`src/rtl/rf_bank_arbiter.sv`:
```
// rtl/rf_bank_arbiter.sv - register-file bank arbiter for four operand collectors
// Eight request slots (two per OC) compete round-robin per bank; CDB writes take priority.
module rf_bank_arbiter (
  input  logic        clk,
  input  logic        rst,
  input  logic        Alloc_Valid,
  input  logic [1:0]  Alloc_OCID,
  input  logic        Src1_Valid,
  input  logic        Src2_Valid,
  input  logic [1:0]  Src1_Bank,
  input  logic [1:0]  Src2_Bank,
  input  logic [2:0]  Src1_Row,
  input  logic [2:0]  Src2_Row,
  input  logic        Src_Same,
  input  logic        WriteEn_CDB,
  input  logic [1:0]  WriteBank_CDB,
  output logic        Alloc_Stall,
  output logic [3:0]  RF_RdEn,
  output logic [11:0] RF_RdRow,
  output logic [11:0] RF_RdSlot,
  output logic [7:0]  Rd_Done,
  output logic [7:0]  Pending
);

  logic [7:0] pend_q;
  logic [1:0] slot_bank [8];
  logic [2:0] slot_row  [8];
  logic [3:0] same_q;
  logic [2:0] ptr       [4];
  logic [7:0] done_q;

  logic [3:0] gnt_vld;
  logic [2:0] gnt_slot  [4];
  logic [7:0] pend_clr;
  logic [7:0] pend_set;
  logic [7:0] done_next;
  logic [3:0] same_clr;
  logic [2:0] s1_slot;
  logic [2:0] s2_slot;
  logic       accept;

  assign s1_slot     = {Alloc_OCID, 1'b0};
  assign s2_slot     = {Alloc_OCID, 1'b1};
  assign Alloc_Stall = Alloc_Valid & (pend_q[s1_slot] | pend_q[s2_slot]);
  assign accept      = Alloc_Valid & ~Alloc_Stall;

  // Grants look only at registered state, so a same-cycle allocation is never granted.
  always_comb begin
    logic [2:0] idx;
    idx     = '0;
    gnt_vld = '0;
    for (int b = 0; b < 4; b++) begin
      gnt_slot[b] = '0;
      for (int i = 0; i < 8; i++) begin
        idx = ptr[b] + 3'(i);
        if (!gnt_vld[b] && pend_q[idx] && slot_bank[idx] == 2'(b) &&
            !(WriteEn_CDB && WriteBank_CDB == 2'(b))) begin
          gnt_vld[b]  = 1'b1;
          gnt_slot[b] = idx;
        end
      end
    end
  end

  always_comb begin
    RF_RdRow  = '0;
    RF_RdSlot = '0;
    pend_clr  = '0;
    done_next = '0;
    same_clr  = '0;
    for (int b = 0; b < 4; b++) begin
      if (gnt_vld[b]) begin
        RF_RdRow[3*b +: 3]  = slot_row[gnt_slot[b]];
        RF_RdSlot[3*b +: 3] = gnt_slot[b];
        pend_clr[gnt_slot[b]]  = 1'b1;
        done_next[gnt_slot[b]] = 1'b1;
        // A shared-register read also completes the OC's Src2 operand.
        if (!gnt_slot[b][0] && same_q[gnt_slot[b][2:1]]) begin
          done_next[{gnt_slot[b][2:1], 1'b1}] = 1'b1;
          same_clr[gnt_slot[b][2:1]]          = 1'b1;
        end
      end
    end
  end

  always_comb begin
    pend_set = '0;
    if (accept && Src1_Valid)               pend_set[s1_slot] = 1'b1;
    if (accept && Src2_Valid && !Src_Same)  pend_set[s2_slot] = 1'b1;
  end

  assign RF_RdEn = gnt_vld;
  assign Rd_Done = done_q;
  assign Pending = pend_q;

  always_ff @(posedge clk) begin
    if (rst) begin
      pend_q <= '0;
      same_q <= '0;
      done_q <= '0;
      for (int s = 0; s < 8; s++) begin
        slot_bank[s] <= '0;
        slot_row[s]  <= '0;
      end
      for (int b = 0; b < 4; b++) ptr[b] <= '0;
    end else begin
      done_q <= done_next;
      pend_q <= (pend_q & ~pend_clr) | pend_set;
      for (int b = 0; b < 4; b++) begin
        if (gnt_vld[b]) ptr[b] <= gnt_slot[b] + 3'd1;
      end
      same_q <= same_q & ~same_clr;
      if (accept && (Src1_Valid || Src2_Valid)) same_q[Alloc_OCID] <= Src_Same & Src1_Valid;
      if (accept && Src1_Valid) begin
        slot_bank[s1_slot] <= Src1_Bank;
        slot_row[s1_slot]  <= Src1_Row;
      end
      if (accept && Src2_Valid && !Src_Same) begin
        slot_bank[s2_slot] <= Src2_Bank;
        slot_row[s2_slot]  <= Src2_Row;
      end
    end
  end

endmodule

```
`config.mk`:
```
export PLATFORM = asap7
export DESIGN_NAME = rf_bank_arbiter
export DESIGN_NICKNAME = d
export VERILOG_FILES = /design/src/rtl/rf_bank_arbiter.sv
export SDC_FILE = /design/constraint.sdc
export NUM_CORES = 1
export LEC_CHECK = 0
export ABC_AREA = 1
export BUFFER_PORTS_ARGS = -buffer_cell BUFx2_ASAP7_75t_R
export CORE_ASPECT_RATIO = 1.1
export CORE_UTILIZATION = 30
export CORNER = WC
export CTS_CLUSTER_SIZE = 25
export DETAILED_ROUTE_END_ITERATION = 8
export MAX_ROUTING_LAYER = M5
export SLEW_MARGIN = 20
export SYNTH_ARGS = -nofsm -noshare
export SYNTH_HDL_FRONTEND = slang
export SYNTH_SLANG_ARGS = --single-unit
```
`constraint.sdc`:
```
# times in ps, capacitances in fF
create_clock -name clk -period 2630 [get_ports clk]
set_input_delay 394.5 -clock clk [delete_from_list [all_inputs] [get_ports clk]]
set_output_delay 394.5 -clock clk [all_outputs]
set_load 2 [all_outputs]
```
==> reports/metrics.sh, run 1 <==
POST_CTS_RESIZE_COUNT=0
SYNTH-ASYNC-RESET-RATIO=0
YS_FF_LATCH=72
CRITICAL_PATH_CLASS='in2out'
GRT_FIRST_PASS_WIRELENGTH_UM=6100
TIMING.CRITICAL_PATH.REQUIRED_PS=2236
AGGREGATE_ROUTED_WIRE_LENGTH_UM=4130
DRC_MARKER_COUNT_FROM_THE_FIRST_DETAILED_ROUTE_ITERATION=197
TOTAL_VIA_COUNT_IN_THE_ROUTED_DESIGN=11989
TIGHTEST_SLEW_PS=245
FINAL.SETUP.TNS_PS=0
SYNTHESIS.NETS=1435
R2R_WORST_PATH_DEPTH=20
REPORT.FINAL.SETUP_VIOL=0
HOLD_END='slot_row[1][2]'
WORST_SETUP_EP_TYPE='output pin'
ANTENNA_CELLS_INSERTED=0
SYNTH_WARNINGS=1
LAYOUT_NETS=1452
POST_DRT_VIA_CELL_RATIO=7.45
GRT_UTIL_ALL_LAYERS=0.107
HOLD_DEPTH=2
PIN_COUNT=66
CTS_SETUP_BUFFERS=0
REGTOREGENDPOINT='same_q[3]'
PLACEDCELLCOUNT=1594
DIE_H_UM=25.6
FLOW.AREA_GROWTH_FROM_SYNTHESIS_PCT=4.28
DRIVE_ABOVE_1_SHARE=0.221
DRTANTENNAVIOLNETS=0
NETLIST_INSTANCES=1414
CTS_INSERTED_BUFFERS=9
CLK_LATENCY_PS=79
SYNTH_SEQ_AREA_SHARE=0.138
CLOCK_PATH_BUFFERS=2
FMAX_GHz=0.641
CTS-HTREE-LEVELS=3
TIMING.FINAL.MAX_SLEW_VIOLATIONS=0
GLOBAL_ROUTE_OVERFLOW=0
SYNTHFLOPTYPE='DFFHQNx1_ASAP7_75t_R'
HOLDBUFCOUNTCTS=0
GP_CONGESTION=0.706
CELLPOWERDENSITY_nW_PER_UM2=1850
CORE-AREA_UM2=502
WIRE_PER_INST_UM=2.57
SYNTH.CELL_AREA_UM2=152
POST-ROUTE-DRC-COUNT=0
FLOORPLAN.DIE_AREA_UM2=600
FINAL_CELLS=1610
GRT_PASS1_VIAS=10638
LAUNCH_INSTANCE_OF_THE_WORST_REGISTER_TO_REGISTER_PATH='ptr[3][0]'
CRIT_PATH_START_KIND='primary input'
R2R_SETUP_SLACK_PS=1580
COMMONEST_NON_FILL_NON_TAP_CELLS_IN_THE_LAYOUT='NOR2x1_ASAP7_75t_R (225), NAND2x1_ASAP7_75t_R (188), INVx1_ASAP7_75t_R (160), AOI21x1_ASAP7_75t_R (106), OAI21x1_ASAP7_75t_R (98)'
CRITPATHMAXFANOUT=26
TRITONCTS_CLOCK_TREE='done'
CTS_NUM_SINKS=72
TIMING.HOLD.WORST.START='slot_row[1][2]'
CLKTRANSATPATHREGS_PS=25
ARRIVAL_PS=1165
WORST_HOLD_PATH_TYPE='reg2reg'
PLACE.PORT_BUFFERS=65
LAYOUT_WORST_PATH_CYCLE_SHARE=0.593
FINALCLOCKSKEW_PS=4.75
SLEW_HEADROOM=0.234
CLOCK-ROOT-BUFFER='BUFx8_ASAP7_75t_R'
CRIT_PATH_TIME_FINAL_PS=1560
DRT_PRE_ANTENNA_ITERS=4
UNIQUE_MASTERS_POST_SYNTH=44
AVG_SYNTHESIZED_CELL_AREA_UM2=0.107
RSZ_0062_RAISED_AFTER_GLOBAL_ROUTING='no'
VDD_IR_DROP_MAX_uV=614
HPWL_UM=3380
NUMBER_OF_HOLD_VIOLATIONS_IN_THE_FINAL_REPORT=0
CAP_VIOLATIONS=0
GRT_START_MAX_NET_PINS=28
LAYOUT_COMMONEST_CELL='NOR2x1_ASAP7_75t_R'
CHIPWIDTH_UM=23.4
NUM_ROWS=87
STATUS='finished clean'
P_LEAK_nW=2090
INITIAL_UTILIZATION=0.302
routing by layer:
layer  share of wire  GRT usage  wire (µm)
M4             0.076     0.0146        313
M6                 0          -          0
M3              0.52      0.179       2140
M2              0.38      0.186       1580
M5             0.023     0.0162         94
M7                 0          -          0
registers in the layout (all words and copies together) (netlist names):
register and cells:
Pending 8, slot_row 24, same_q 4, slot_bank 16
ptr 12, Rd_Done 8
per-stage QoR:
stage | utilization | hold WS [ps] | instance area, µm² | power, W | setup slack (ps)
2_1_floorplan | - | 101 | 152 | 0.000239 | 1268
3_3_place_gp | 0.309 | 118 | 155 | 0.000265 | 1073
3_5_place_dp | 0.309 | 117 | 155 | 0.000266 | 1063
4_1_cts | 0.315 | 117 | 158 | 0.000294 | 1061
5_1_grt | 0.315 | 123 | 158 | 0.000306 | 1027
6_report | 0.315 | 119 | 158 | 0.000293 | 1070
worst max path at each step:
stage                      from  cells past startpoint          end
2_1_floorplan  WriteBank_CDB[1]                     17  RF_RdRow[4]
3_3_place_gp   WriteBank_CDB[1]                     17  RF_RdRow[5]
3_5_place_dp   WriteBank_CDB[1]                     17  RF_RdRow[5]
4_1_cts        WriteBank_CDB[1]                     17  RF_RdRow[5]
5_1_grt        WriteBank_CDB[1]                     17  RF_RdRow[3]
6_report       WriteBank_CDB[1]                     17  RF_RdRow[5]
synth_stat cells, drive strengths merged, types with 46 or more instances:
| master | instances | area, µm² |
|---|---|---|
| OAI21 | 98 | 11.4 |
| OA21 | 56 | 5.72 |
| NOR2 | 238 | 21.6 |
| NAND2 | 203 | 18.6 |
| BUF | 69 | 7.13 |
| INV | 197 | 9.46 |
| AO22 | 62 | 8.14 |
| AO21 | 61 | 5.37 |
| AND2 | 69 | 6.09 |
| DFFHQN | 72 | 21.0 |
| NAND3 | 49 | 7.99 |
| AOI21 | 106 | 12.4 |
| AND3 | 46 | 4.02 |
power by group:
part            total, W  switching (W)  internal [W]
Sequential     0.0000355     0.00000410     0.0000312
Combinational   0.000230       0.000149     0.0000789
Clock          0.0000283      0.0000109     0.0000174
critical path: stages:
cell	delay, ps
BUFx2_ASAP7_75t_R	28
INVx1_ASAP7_75t_R	18
AND3x1_ASAP7_75t_R	79
INVx1_ASAP7_75t_R	71
NAND2x1_ASAP7_75t_R	59
OAI21x1_ASAP7_75t_R	39
NOR3x2_ASAP7_75t_R	40
NAND2x2_ASAP7_75t_R	29
NOR2x2_ASAP7_75t_R	32
AOI21x1_ASAP7_75t_R	21
OAI21x1_ASAP7_75t_R	19
BUFx2_ASAP7_75t_R	107
INVx2_ASAP7_75t_R	79
OA21x2_ASAP7_75t_R	58
OAI21x1_ASAP7_75t_R	21
AOI21x1_ASAP7_75t_R	20
BUFx2_ASAP7_75t_R	36
kinds of logic after synthesis:
logic type / synth area share
buffers and inverters: 0.109
AO/OA/AOI/OAI: 0.311
XOR/XNOR: 0.0191
AND/OR/NAND/NOR: 0.422
flip-flops: 0.138
layout make-up:
| class | count | area (µm²) |
|---|---|---|
| Clock buffer | 13 | 2.77 |
| Inverter | 197 | 9.46 |
| Sequential cell | 72 | 21.0 |
| Timing Repair Buffer | 75 | 5.47 |
| Multi-Input combinational cell | 1076 | 114 |
| Tap cell | 174 | 5.07 |
| Fill cell | 2480 | 344 |
| Clock inverter | 3 | 0.292 |
Power figures use the tool's default switching activity.
==> run 2: changes to the inputs <==
ABC_AREA = 0   (was 1)
clock period = 1550 ps   (was 2630 ps; I/O delays follow)
==> run 2 against run 1 <==
  * Wire length shrank 2.0%
  * Sequential cell count is the same
  * Cell count down 16%
  * Utilization decreased by 0.72 points
  * Global-route usage is 0.53 points higher
  * Clock power increased by 39%
  * Critical path depth fell by 3
  * Register-to-register slack got worse by 1100 ps
  * Hold slack better by 5.4 ps
  * Die area shrank 9.4%
  * Critical path type is now reg2out
  * Critical endpoint is now RF_RdRow[4]
  * Largest power group unchanged
==> reports/metrics.sh, run 2 <==
TIGHTEST_SLEW_PS=235  # -9.86 ps
COMMONEST_NON_FILL_NON_TAP_CELLS_IN_THE_LAYOUT='OA211x2_ASAP7_75t_R (118), OR3x1_ASAP7_75t_R (106), NAND2x1_ASAP7_75t_R (102), INVx1_ASAP7_75t_R (79), AND3x1_ASAP7_75t_R (75)'
TOTAL_VIA_COUNT_IN_THE_ROUTED_DESIGN=12154  # +1.4%
DRT_PRE_ANTENNA_ITERS=4  # unchanged
YS_TOP_CELLS_BY_COUNT='BUFx2_ASAP7_75t_R (118), OA211x2_ASAP7_75t_R (118), OR3x1_ASAP7_75t_R (106)'
ARRIVAL_PS=1164  # -2 ps
YOSYSTOPAREACELLSHARE=0.154  # +0.0157
GRT_START_MAX_NET_PINS=40  # +43%
CAP_VIOLATIONS=0  # unchanged
NUM_ROWS=82  # -5.7%
NETLIST_TOP_CELLS_AREA='DFFHQNx1_ASAP7_75t_R (15%), OA211x2_ASAP7_75t_R (10%), OR3x1_ASAP7_75t_R (6.8%)'
RSZ_0062_RAISED_AFTER_GLOBAL_ROUTING='no'
CLKTRANSATPATHREGS_PS=28  # +3 ps
TIMING.CRITICAL_PATH.REQUIRED_PS=1318  # -918 ps
FMAX_GHz=0.716
INITIAL_UTILIZATION=0.304  # +0.00189
P_LEAK_nW=1690  # -19%
CRIT_PATH_TIME_FINAL_PS=1396
MULTI_INPUT_AREA_UM2=98.9  # -13%
AVG_SYNTHESIZED_CELL_AREA_UM2=0.109  # +1.3%
GRT_UTIL_ALL_LAYERS=0.112  # +0.00526
UNIQUE_MASTERS_POST_SYNTH=43  # -2.3%
LARGEST_REGISTER_FF_COUNT=24  # unchanged
HPWL_UM=3110  # -8.0%
SYNTH_WARNINGS=1  # unchanged
TRITONCTS_CLOCK_TREE='done'
FINAL.FILL_COUNT=2151  # -13%
YS_FF_LATCH=72  # unchanged
WORST_HOLD_PATH_TYPE='reg2reg'
GRT_PASS1_VIAS=10597  # -0.39%
FLOORPLAN.DIE_AREA_UM2=544  # -9.4%
M4_LENGTH_UM=363  # +16%
WORST_SETUP_EP_TYPE='output pin'
DR_WL_M3_UM=2120  # -0.65%
HOLDBUFCOUNTCTS=0  # unchanged
POST_DRT_VIA_CELL_RATIO=8.96  # +20%
FINAL.SETUP.TNS_PS=0  # unchanged
TIMING.FINAL.MAX_SLEW_VIOLATIONS=0  # unchanged
SYNTH.CELL_AREA_UM2=136  # -10%
CELLPOWERDENSITY_nW_PER_UM2=4960  # +170%
NUMBER_OF_HOLD_VIOLATIONS_IN_THE_FINAL_REPORT=0  # unchanged
LAYOUT_NETS=1209  # -17%
CLK_LATENCY_PS=80  # about the same
AGGREGATE_ROUTED_WIRE_LENGTH_UM=4050  # -2.0%
DIE_H_UM=24.4  # -4.8%
NETLIST.TOP_CELL.BY_AREA='DFFHQNx1_ASAP7_75t_R'
SYNTH_SEQ_AREA_SHARE=0.154  # +0.0157
GLOBAL_ROUTE_OVERFLOW=0  # unchanged
VDD_IR_DROP_MAX_uV=1500  # +140%
CTS-HTREE-LEVELS=3  # unchanged
LAYOUT_WORST_PATH_CYCLE_SHARE=0.901
M2WIRELENGTH_UM=1490  # -5.7%
STATUS='finished clean'
COMBINED_FLIP_FLOP_AND_LATCH_CELL_AREA_UM2=21.0  # about the same
REG.LARGEST.LIST='slot_row x24, slot_bank x16, ptr x12'
GRT_FIRST_PASS_WIRELENGTH_UM=6010  # -1.5%
FINALCLOCKSKEW_PS=5.80  # +1.04 ps
SLEW_HEADROOM=0.264  # +0.0308
POST-ROUTE-DRC-COUNT=0  # unchanged
PLACE.PORT_BUFFERS=65  # unchanged
FINAL_CORE_UTIL=0.308  # -0.00725
CTS_SETUP_BUFFERS=0  # unchanged
CRITICAL_PATH_CLASS='reg2out'
GP_CONGESTION=0.684  # -3.0%
R2R_SETUP_SLACK_PS=439  # -1141 ps
CTS_INSERTED_BUFFERS=9  # unchanged
WIRE_PER_INST_UM=2.98  # +16%
CTS_NUM_SINKS=72  # unchanged
DRIVE_ABOVE_1_SHARE=0.362  # +0.141
ANTENNA_CELLS_INSERTED=0  # unchanged
LARGEST_REGISTER_BY_FLOP_COUNT='slot_row'
CLOCK_PATH_BUFFERS=2  # unchanged
SYNTHESIS.NETS=1275  # -11%
CLOCK-ROOT-BUFFER='BUFx8_ASAP7_75t_R'
FLOW.AREA_GROWTH_FROM_SYNTHESIS_PCT=1.24
PIN_COUNT=66  # unchanged
SYNTHFLOPTYPE='DFFHQNx1_ASAP7_75t_R'
SYNTH-ASYNC-RESET-RATIO=0  # unchanged
DRTANTENNAVIOLNETS=0  # unchanged
CRITPATHMAXFANOUT=20  # -23%
CRIT_PATH_START_KIND='flop'
CHIPWIDTH_UM=22.3  # -4.8%
POST_CTS_RESIZE_COUNT=0  # unchanged
NETLIST_INSTANCES=1254  # -11%
CORE-AREA_UM2=448  # -11%
REPORT.FINAL.SETUP_VIOL=0  # unchanged
LAYOUT_COMMONEST_CELL='OA211x2_ASAP7_75t_R'
DRC_MARKER_COUNT_FROM_THE_FIRST_DETAILED_ROUTE_ITERATION=477  # +140%
-- run 2: worst max-delay path, cell delays in order, from the launching register on --
cell                  delay (ps)
DFFHQNx1_ASAP7_75t_R         169
INVx1_ASAP7_75t_R            147
AND2x2_ASAP7_75t_R            70
AO33x2_ASAP7_75t_R            61
OR3x1_ASAP7_75t_R             69
AOI21x1_ASAP7_75t_R           32
AO211x2_ASAP7_75t_R           51
AND3x1_ASAP7_75t_R            48
AOI221x1_ASAP7_75t_R          55
NOR2x1_ASAP7_75t_R            98
INVx2_ASAP7_75t_R             89
OA211x2_ASAP7_75t_R           85
OR3x1_ASAP7_75t_R             46
AND3x1_ASAP7_75t_R            28
BUFx2_ASAP7_75t_R             34
-- run 2: final cells by class --
type | instances | area share
Clock buffer | 9 | 0.0114
Clock inverter | 7 | 0.0120
Inverter | 96 | 0.0323
Multi-Input combinational cell | 934 | 0.717
Sequential cell | 72 | 0.152
Tap cell | 164 | 0.0347
Timing Repair Buffer | 75 | 0.0407
-- run 2: power breakdown --
group           total, W  switching, W  internal, W
registers      0.0000706     0.0000138    0.0000566
clock network  0.0000394     0.0000209    0.0000185
logic           0.000575      0.000309     0.000264
total           0.000685      0.000343     0.000340
-- run 2: path summary, 6_finish.rpt --
| kind | startpoint | endpoint | cells past startpoint |
|---|---|---|---|
| setup reg to reg | ptr[0][0] | Rd_Done[3] | 13 |
| setup / recovery | ptr[1][0] | RF_RdRow[4] | 14 |
| hold / removal | slot_row[7][2] | slot_row[7][2] | 2 |
| hold reg to reg | slot_row[7][2] | slot_row[7][2] | 2 |
-- run 2: cell families after synthesis --
| group | count (synthesis) | share of synthesized area |
|---|---|---|
| simple gates | 567 | 0.393 |
| compound gates | 347 | 0.309 |
| buf+inv | 248 | 0.120 |
| flops | 72 | 0.154 |
| xor+xnor | 20 | 0.0235 |
-- run 2: metal layers --
layer,part of all wire,vias to the layer above,track usage
M1,-,4471,-
M2,0.37,6658,0.195
M3,0.52,943,0.194
M4,0.090,82,0.0115
M5,0.017,0,0.0116
M6,0,0,-
M7,0,-,-
-- run 2: per-stage QoR --
stage	total power (W)	worst slack (ps)	cells	cell area (µm²)	hold slack [ps]
final	0.000685	154	1357	138	124
after global routing	0.000708	120	1357	138	128
after CTS	0.000678	170	1355	138	124
after detailed placement	0.000638	261	1339	134	121
after global placement	0.000638	263	1339	134	120
after floorplan	0.000563	477	1254	136	115
==> run 3: changes to the inputs <==
BUFFER_PORTS_ARGS = unset   (was -buffer_cell BUFx2_ASAP7_75t_R)
DONT_BUFFER_PORTS = 1   (was unset)
==> run 3 against run 2 <==
  * Total power fell by 3.7%
  * Hold slack got worse by 3.0 ps
  * Sequential share of layout area rose by 0.51 points
  * Global-route usage fell by 0.062 points
  * Via count fell by 1.8%
  * Utilization fell by 1.0 points
  * Fmax rose by 0.66%
  * Cell count fell by 4.4%
  * Largest power group unchanged
==> reports/metrics.sh, run 3 (synthesized netlist as in run 2, its figures left out) <==
PRECTSSETUPSLACK_PS=270  # +9.30 ps
CTS_NUM_SINKS=72  # unchanged
GRT_PASS1_VIAS=10233  # -3.4%
LAYOUT_WORST_PATH_CYCLE_SHARE=0.895  # -0.00590
FINALINSTANCEAREA_UM2=133  # -3.3%
CHIPWIDTH_UM=22.3  # unchanged
FINALCLOCKSKEW_PS=5.33  # -0.469 ps
CTS_SETUP_BUFFERS=0  # unchanged
DETAILED_PLACE.AREA_UM2=130  # -3.5%
NUM_ROWS=82  # unchanged
LARGEST_REGISTER_BY_FLOP_COUNT='slot_row'
HPWL_UM=3090  # -0.81%
CLKTRANSATPATHREGS_PS=26  # -2 ps
DRTANTENNAVIOLNETS=0  # unchanged
LAYOUT_NETS=1149  # -5.0%
NUMBER_OF_HOLD_VIOLATIONS_IN_THE_FINAL_REPORT=0  # unchanged
GLOBAL_ROUTE_OVERFLOW=0  # unchanged
POST_DRT_VIA_CELL_RATIO=9.20  # +2.7%
INITIAL_UTILIZATION=0.304  # unchanged
SLACK_OF_THE_CRITICAL_PATH_PS=163  # +9.14 ps
TRITONCTS_CLOCK_TREE='done'
REPORT.FINAL.SETUP_VIOL=0  # unchanged
WIRE_PER_INST_UM=3.12  # +4.5%
FINAL.SETUP.TNS_PS=0  # unchanged
ARRIVAL_PS=1155  # -9 ps
FMAX_GHz=0.721  # +0.66%
REG.LARGEST.LIST='slot_row x24, slot_bank x16, ptr x12'
P_LEAK_nW=1630  # -4.0%
CTS_INSERTED_BUFFERS=9  # unchanged
GRT_START_MAX_NET_PINS=38  # -5.0%
STATUS='finished clean'
TIMING.CRITICAL_PATH.REQUIRED_PS=1318  # about the same
DRT_PRE_ANTENNA_ITERS=4  # unchanged
CRITICAL_PATH_CLASS='reg2out'
TIGHTEST_SLEW_PS=239  # +3.29 ps
SLEW_HEADROOM=0.254  # -0.0103
DRIVE_ABOVE_1_SHARE=0.327  # -0.0347
PLACEDCELLCOUNT=1275  # -4.8%
FLOW.AREA_GROWTH_FROM_SYNTHESIS_PCT=-2.06
CLOCK_PATH_BUFFERS=2  # unchanged
PIN_COUNT=66  # unchanged
COMMONEST_NON_FILL_NON_TAP_CELLS_IN_THE_LAYOUT='OA211x2_ASAP7_75t_R (118), OR3x1_ASAP7_75t_R (106), NAND2x1_ASAP7_75t_R (102), INVx1_ASAP7_75t_R (80), AND3x1_ASAP7_75t_R (75)'
CLOCK-ROOT-BUFFER='BUFx8_ASAP7_75t_R'
DRC_MARKER_COUNT_FROM_THE_FIRST_DETAILED_ROUTE_ITERATION=383  # -20%
HOLDBUFCOUNTCTS=0  # unchanged
POST_CTS_RESIZE_COUNT=0  # unchanged
TIMING.FINAL.MAX_SLEW_VIOLATIONS=0  # unchanged
CTS-HTREE-LEVELS=3  # unchanged
GRT_FIRST_PASS_WIRELENGTH_UM=5930  # -1.3%
FINAL_CORE_UTIL=0.298  # -0.0100
LARGEST_REGISTER_FF_COUNT=24  # unchanged
FLOORPLAN.DIE_AREA_UM2=544  # unchanged
GRT_UTIL_ALL_LAYERS=0.112  # -0.000620
CLK_LATENCY_PS=80  # about the same
CORE-AREA_UM2=448  # unchanged
VDD_IR_DROP_MAX_uV=1670  # +12%
CAP_VIOLATIONS=0  # unchanged
WORST_SETUP_EP_TYPE='output pin'
RSZ_0062_RAISED_AFTER_GLOBAL_ROUTING='no'
CRIT_PATH_TIME_FINAL_PS=1387  # -9.14 ps
LAYOUT_COMMONEST_CELL='OA211x2_ASAP7_75t_R'
CRITPATHMAXFANOUT=20  # unchanged
CRIT_PATH_START_KIND='flop'
ANTENNA_CELLS_INSERTED=0  # unchanged
WORST_HOLD_PATH_TYPE='reg2reg'
PLACE.PORT_BUFFERS=0  # -100%
POST-ROUTE-DRC-COUNT=0  # unchanged
FINAL_CELLS=1297  # -4.4%
CELLPOWERDENSITY_nW_PER_UM2=4940  # -0.49%
TOTAL_VIA_COUNT_IN_THE_ROUTED_DESIGN=11930  # -1.8%
GP_CONGESTION=0.689  # +0.67%
DIE_H_UM=24.4  # unchanged
FINAL.FILL_COUNT=2094  # -2.6%
AGGREGATE_ROUTED_WIRE_LENGTH_UM=4050  # about the same
==> run 3: power breakdown <==
part	internal (W)	switching (W)	leakage, nW
combinational	0.000243	0.000302	1380
clock	0.0000243	0.0000191	52.8
sequential	0.0000566	0.0000120	189
==> run 3: path summary, 6_finish.rpt <==
path / from / end / slack [ps] / cells after the start
setup / recovery: ptr[1][0] / RF_RdRow[4] / 163 / 13
hold / removal: same_q[1] / same_q[1] / 121 / 3
setup reg to reg: ptr[1][0] / same_q[0] / 465 / 13
hold reg to reg: same_q[1] / same_q[1] / 121 / 3
==> run 3: routing by layer <==
layer	vias up	wire length, µm	GRT usage
M6	0	0	-
M1	4351	-	-
M3	960	2020	0.181
M5	0	147	0.0227
M2	6525	1440	0.185
M7	-	0	-
M4	94	437	0.0255
==> run 3: cell type report <==
type	instances	area [µm²]	share of cell area
Timing Repair Buffer	15	1.41	0.0106
Multi-Input combinational cell	934	98.9	0.741
Sequential cell	72	21.0	0.157
Clock inverter	5	0.729	0.00546
Tap cell	164	4.78	0.0358
Inverter	96	4.45	0.0333
Clock buffer	11	2.22	0.0166
==> run 3: critical path, stage by stage, from the launching register on <==
cell and delay, ps:
DFFHQNx1_ASAP7_75t_R 166, INVx1_ASAP7_75t_R 147, AND2x2_ASAP7_75t_R 71, AO33x2_ASAP7_75t_R 62
OR3x1_ASAP7_75t_R 70, AOI21x1_ASAP7_75t_R 34, AO211x2_ASAP7_75t_R 52, AND3x1_ASAP7_75t_R 48
AOI221x1_ASAP7_75t_R 55, NOR2x1_ASAP7_75t_R 102, INVx2_ASAP7_75t_R 95, OA211x2_ASAP7_75t_R 88
OR3x1_ASAP7_75t_R 46, AND3x1_ASAP7_75t_R 37
==> run 3: through the flow <==
| step | hold WS (ps) | total power (W) |
|---|---|---|
| 2_1_floorplan | 115 | 0.000563 |
| 3_3_place_gp | 119 | 0.000605 |
| 3_5_place_dp | 120 | 0.000608 |
| 4_1_cts | 121 | 0.000651 |
| 5_1_grt | 128 | 0.000681 |
| 6_report | 121 | 0.000659 |
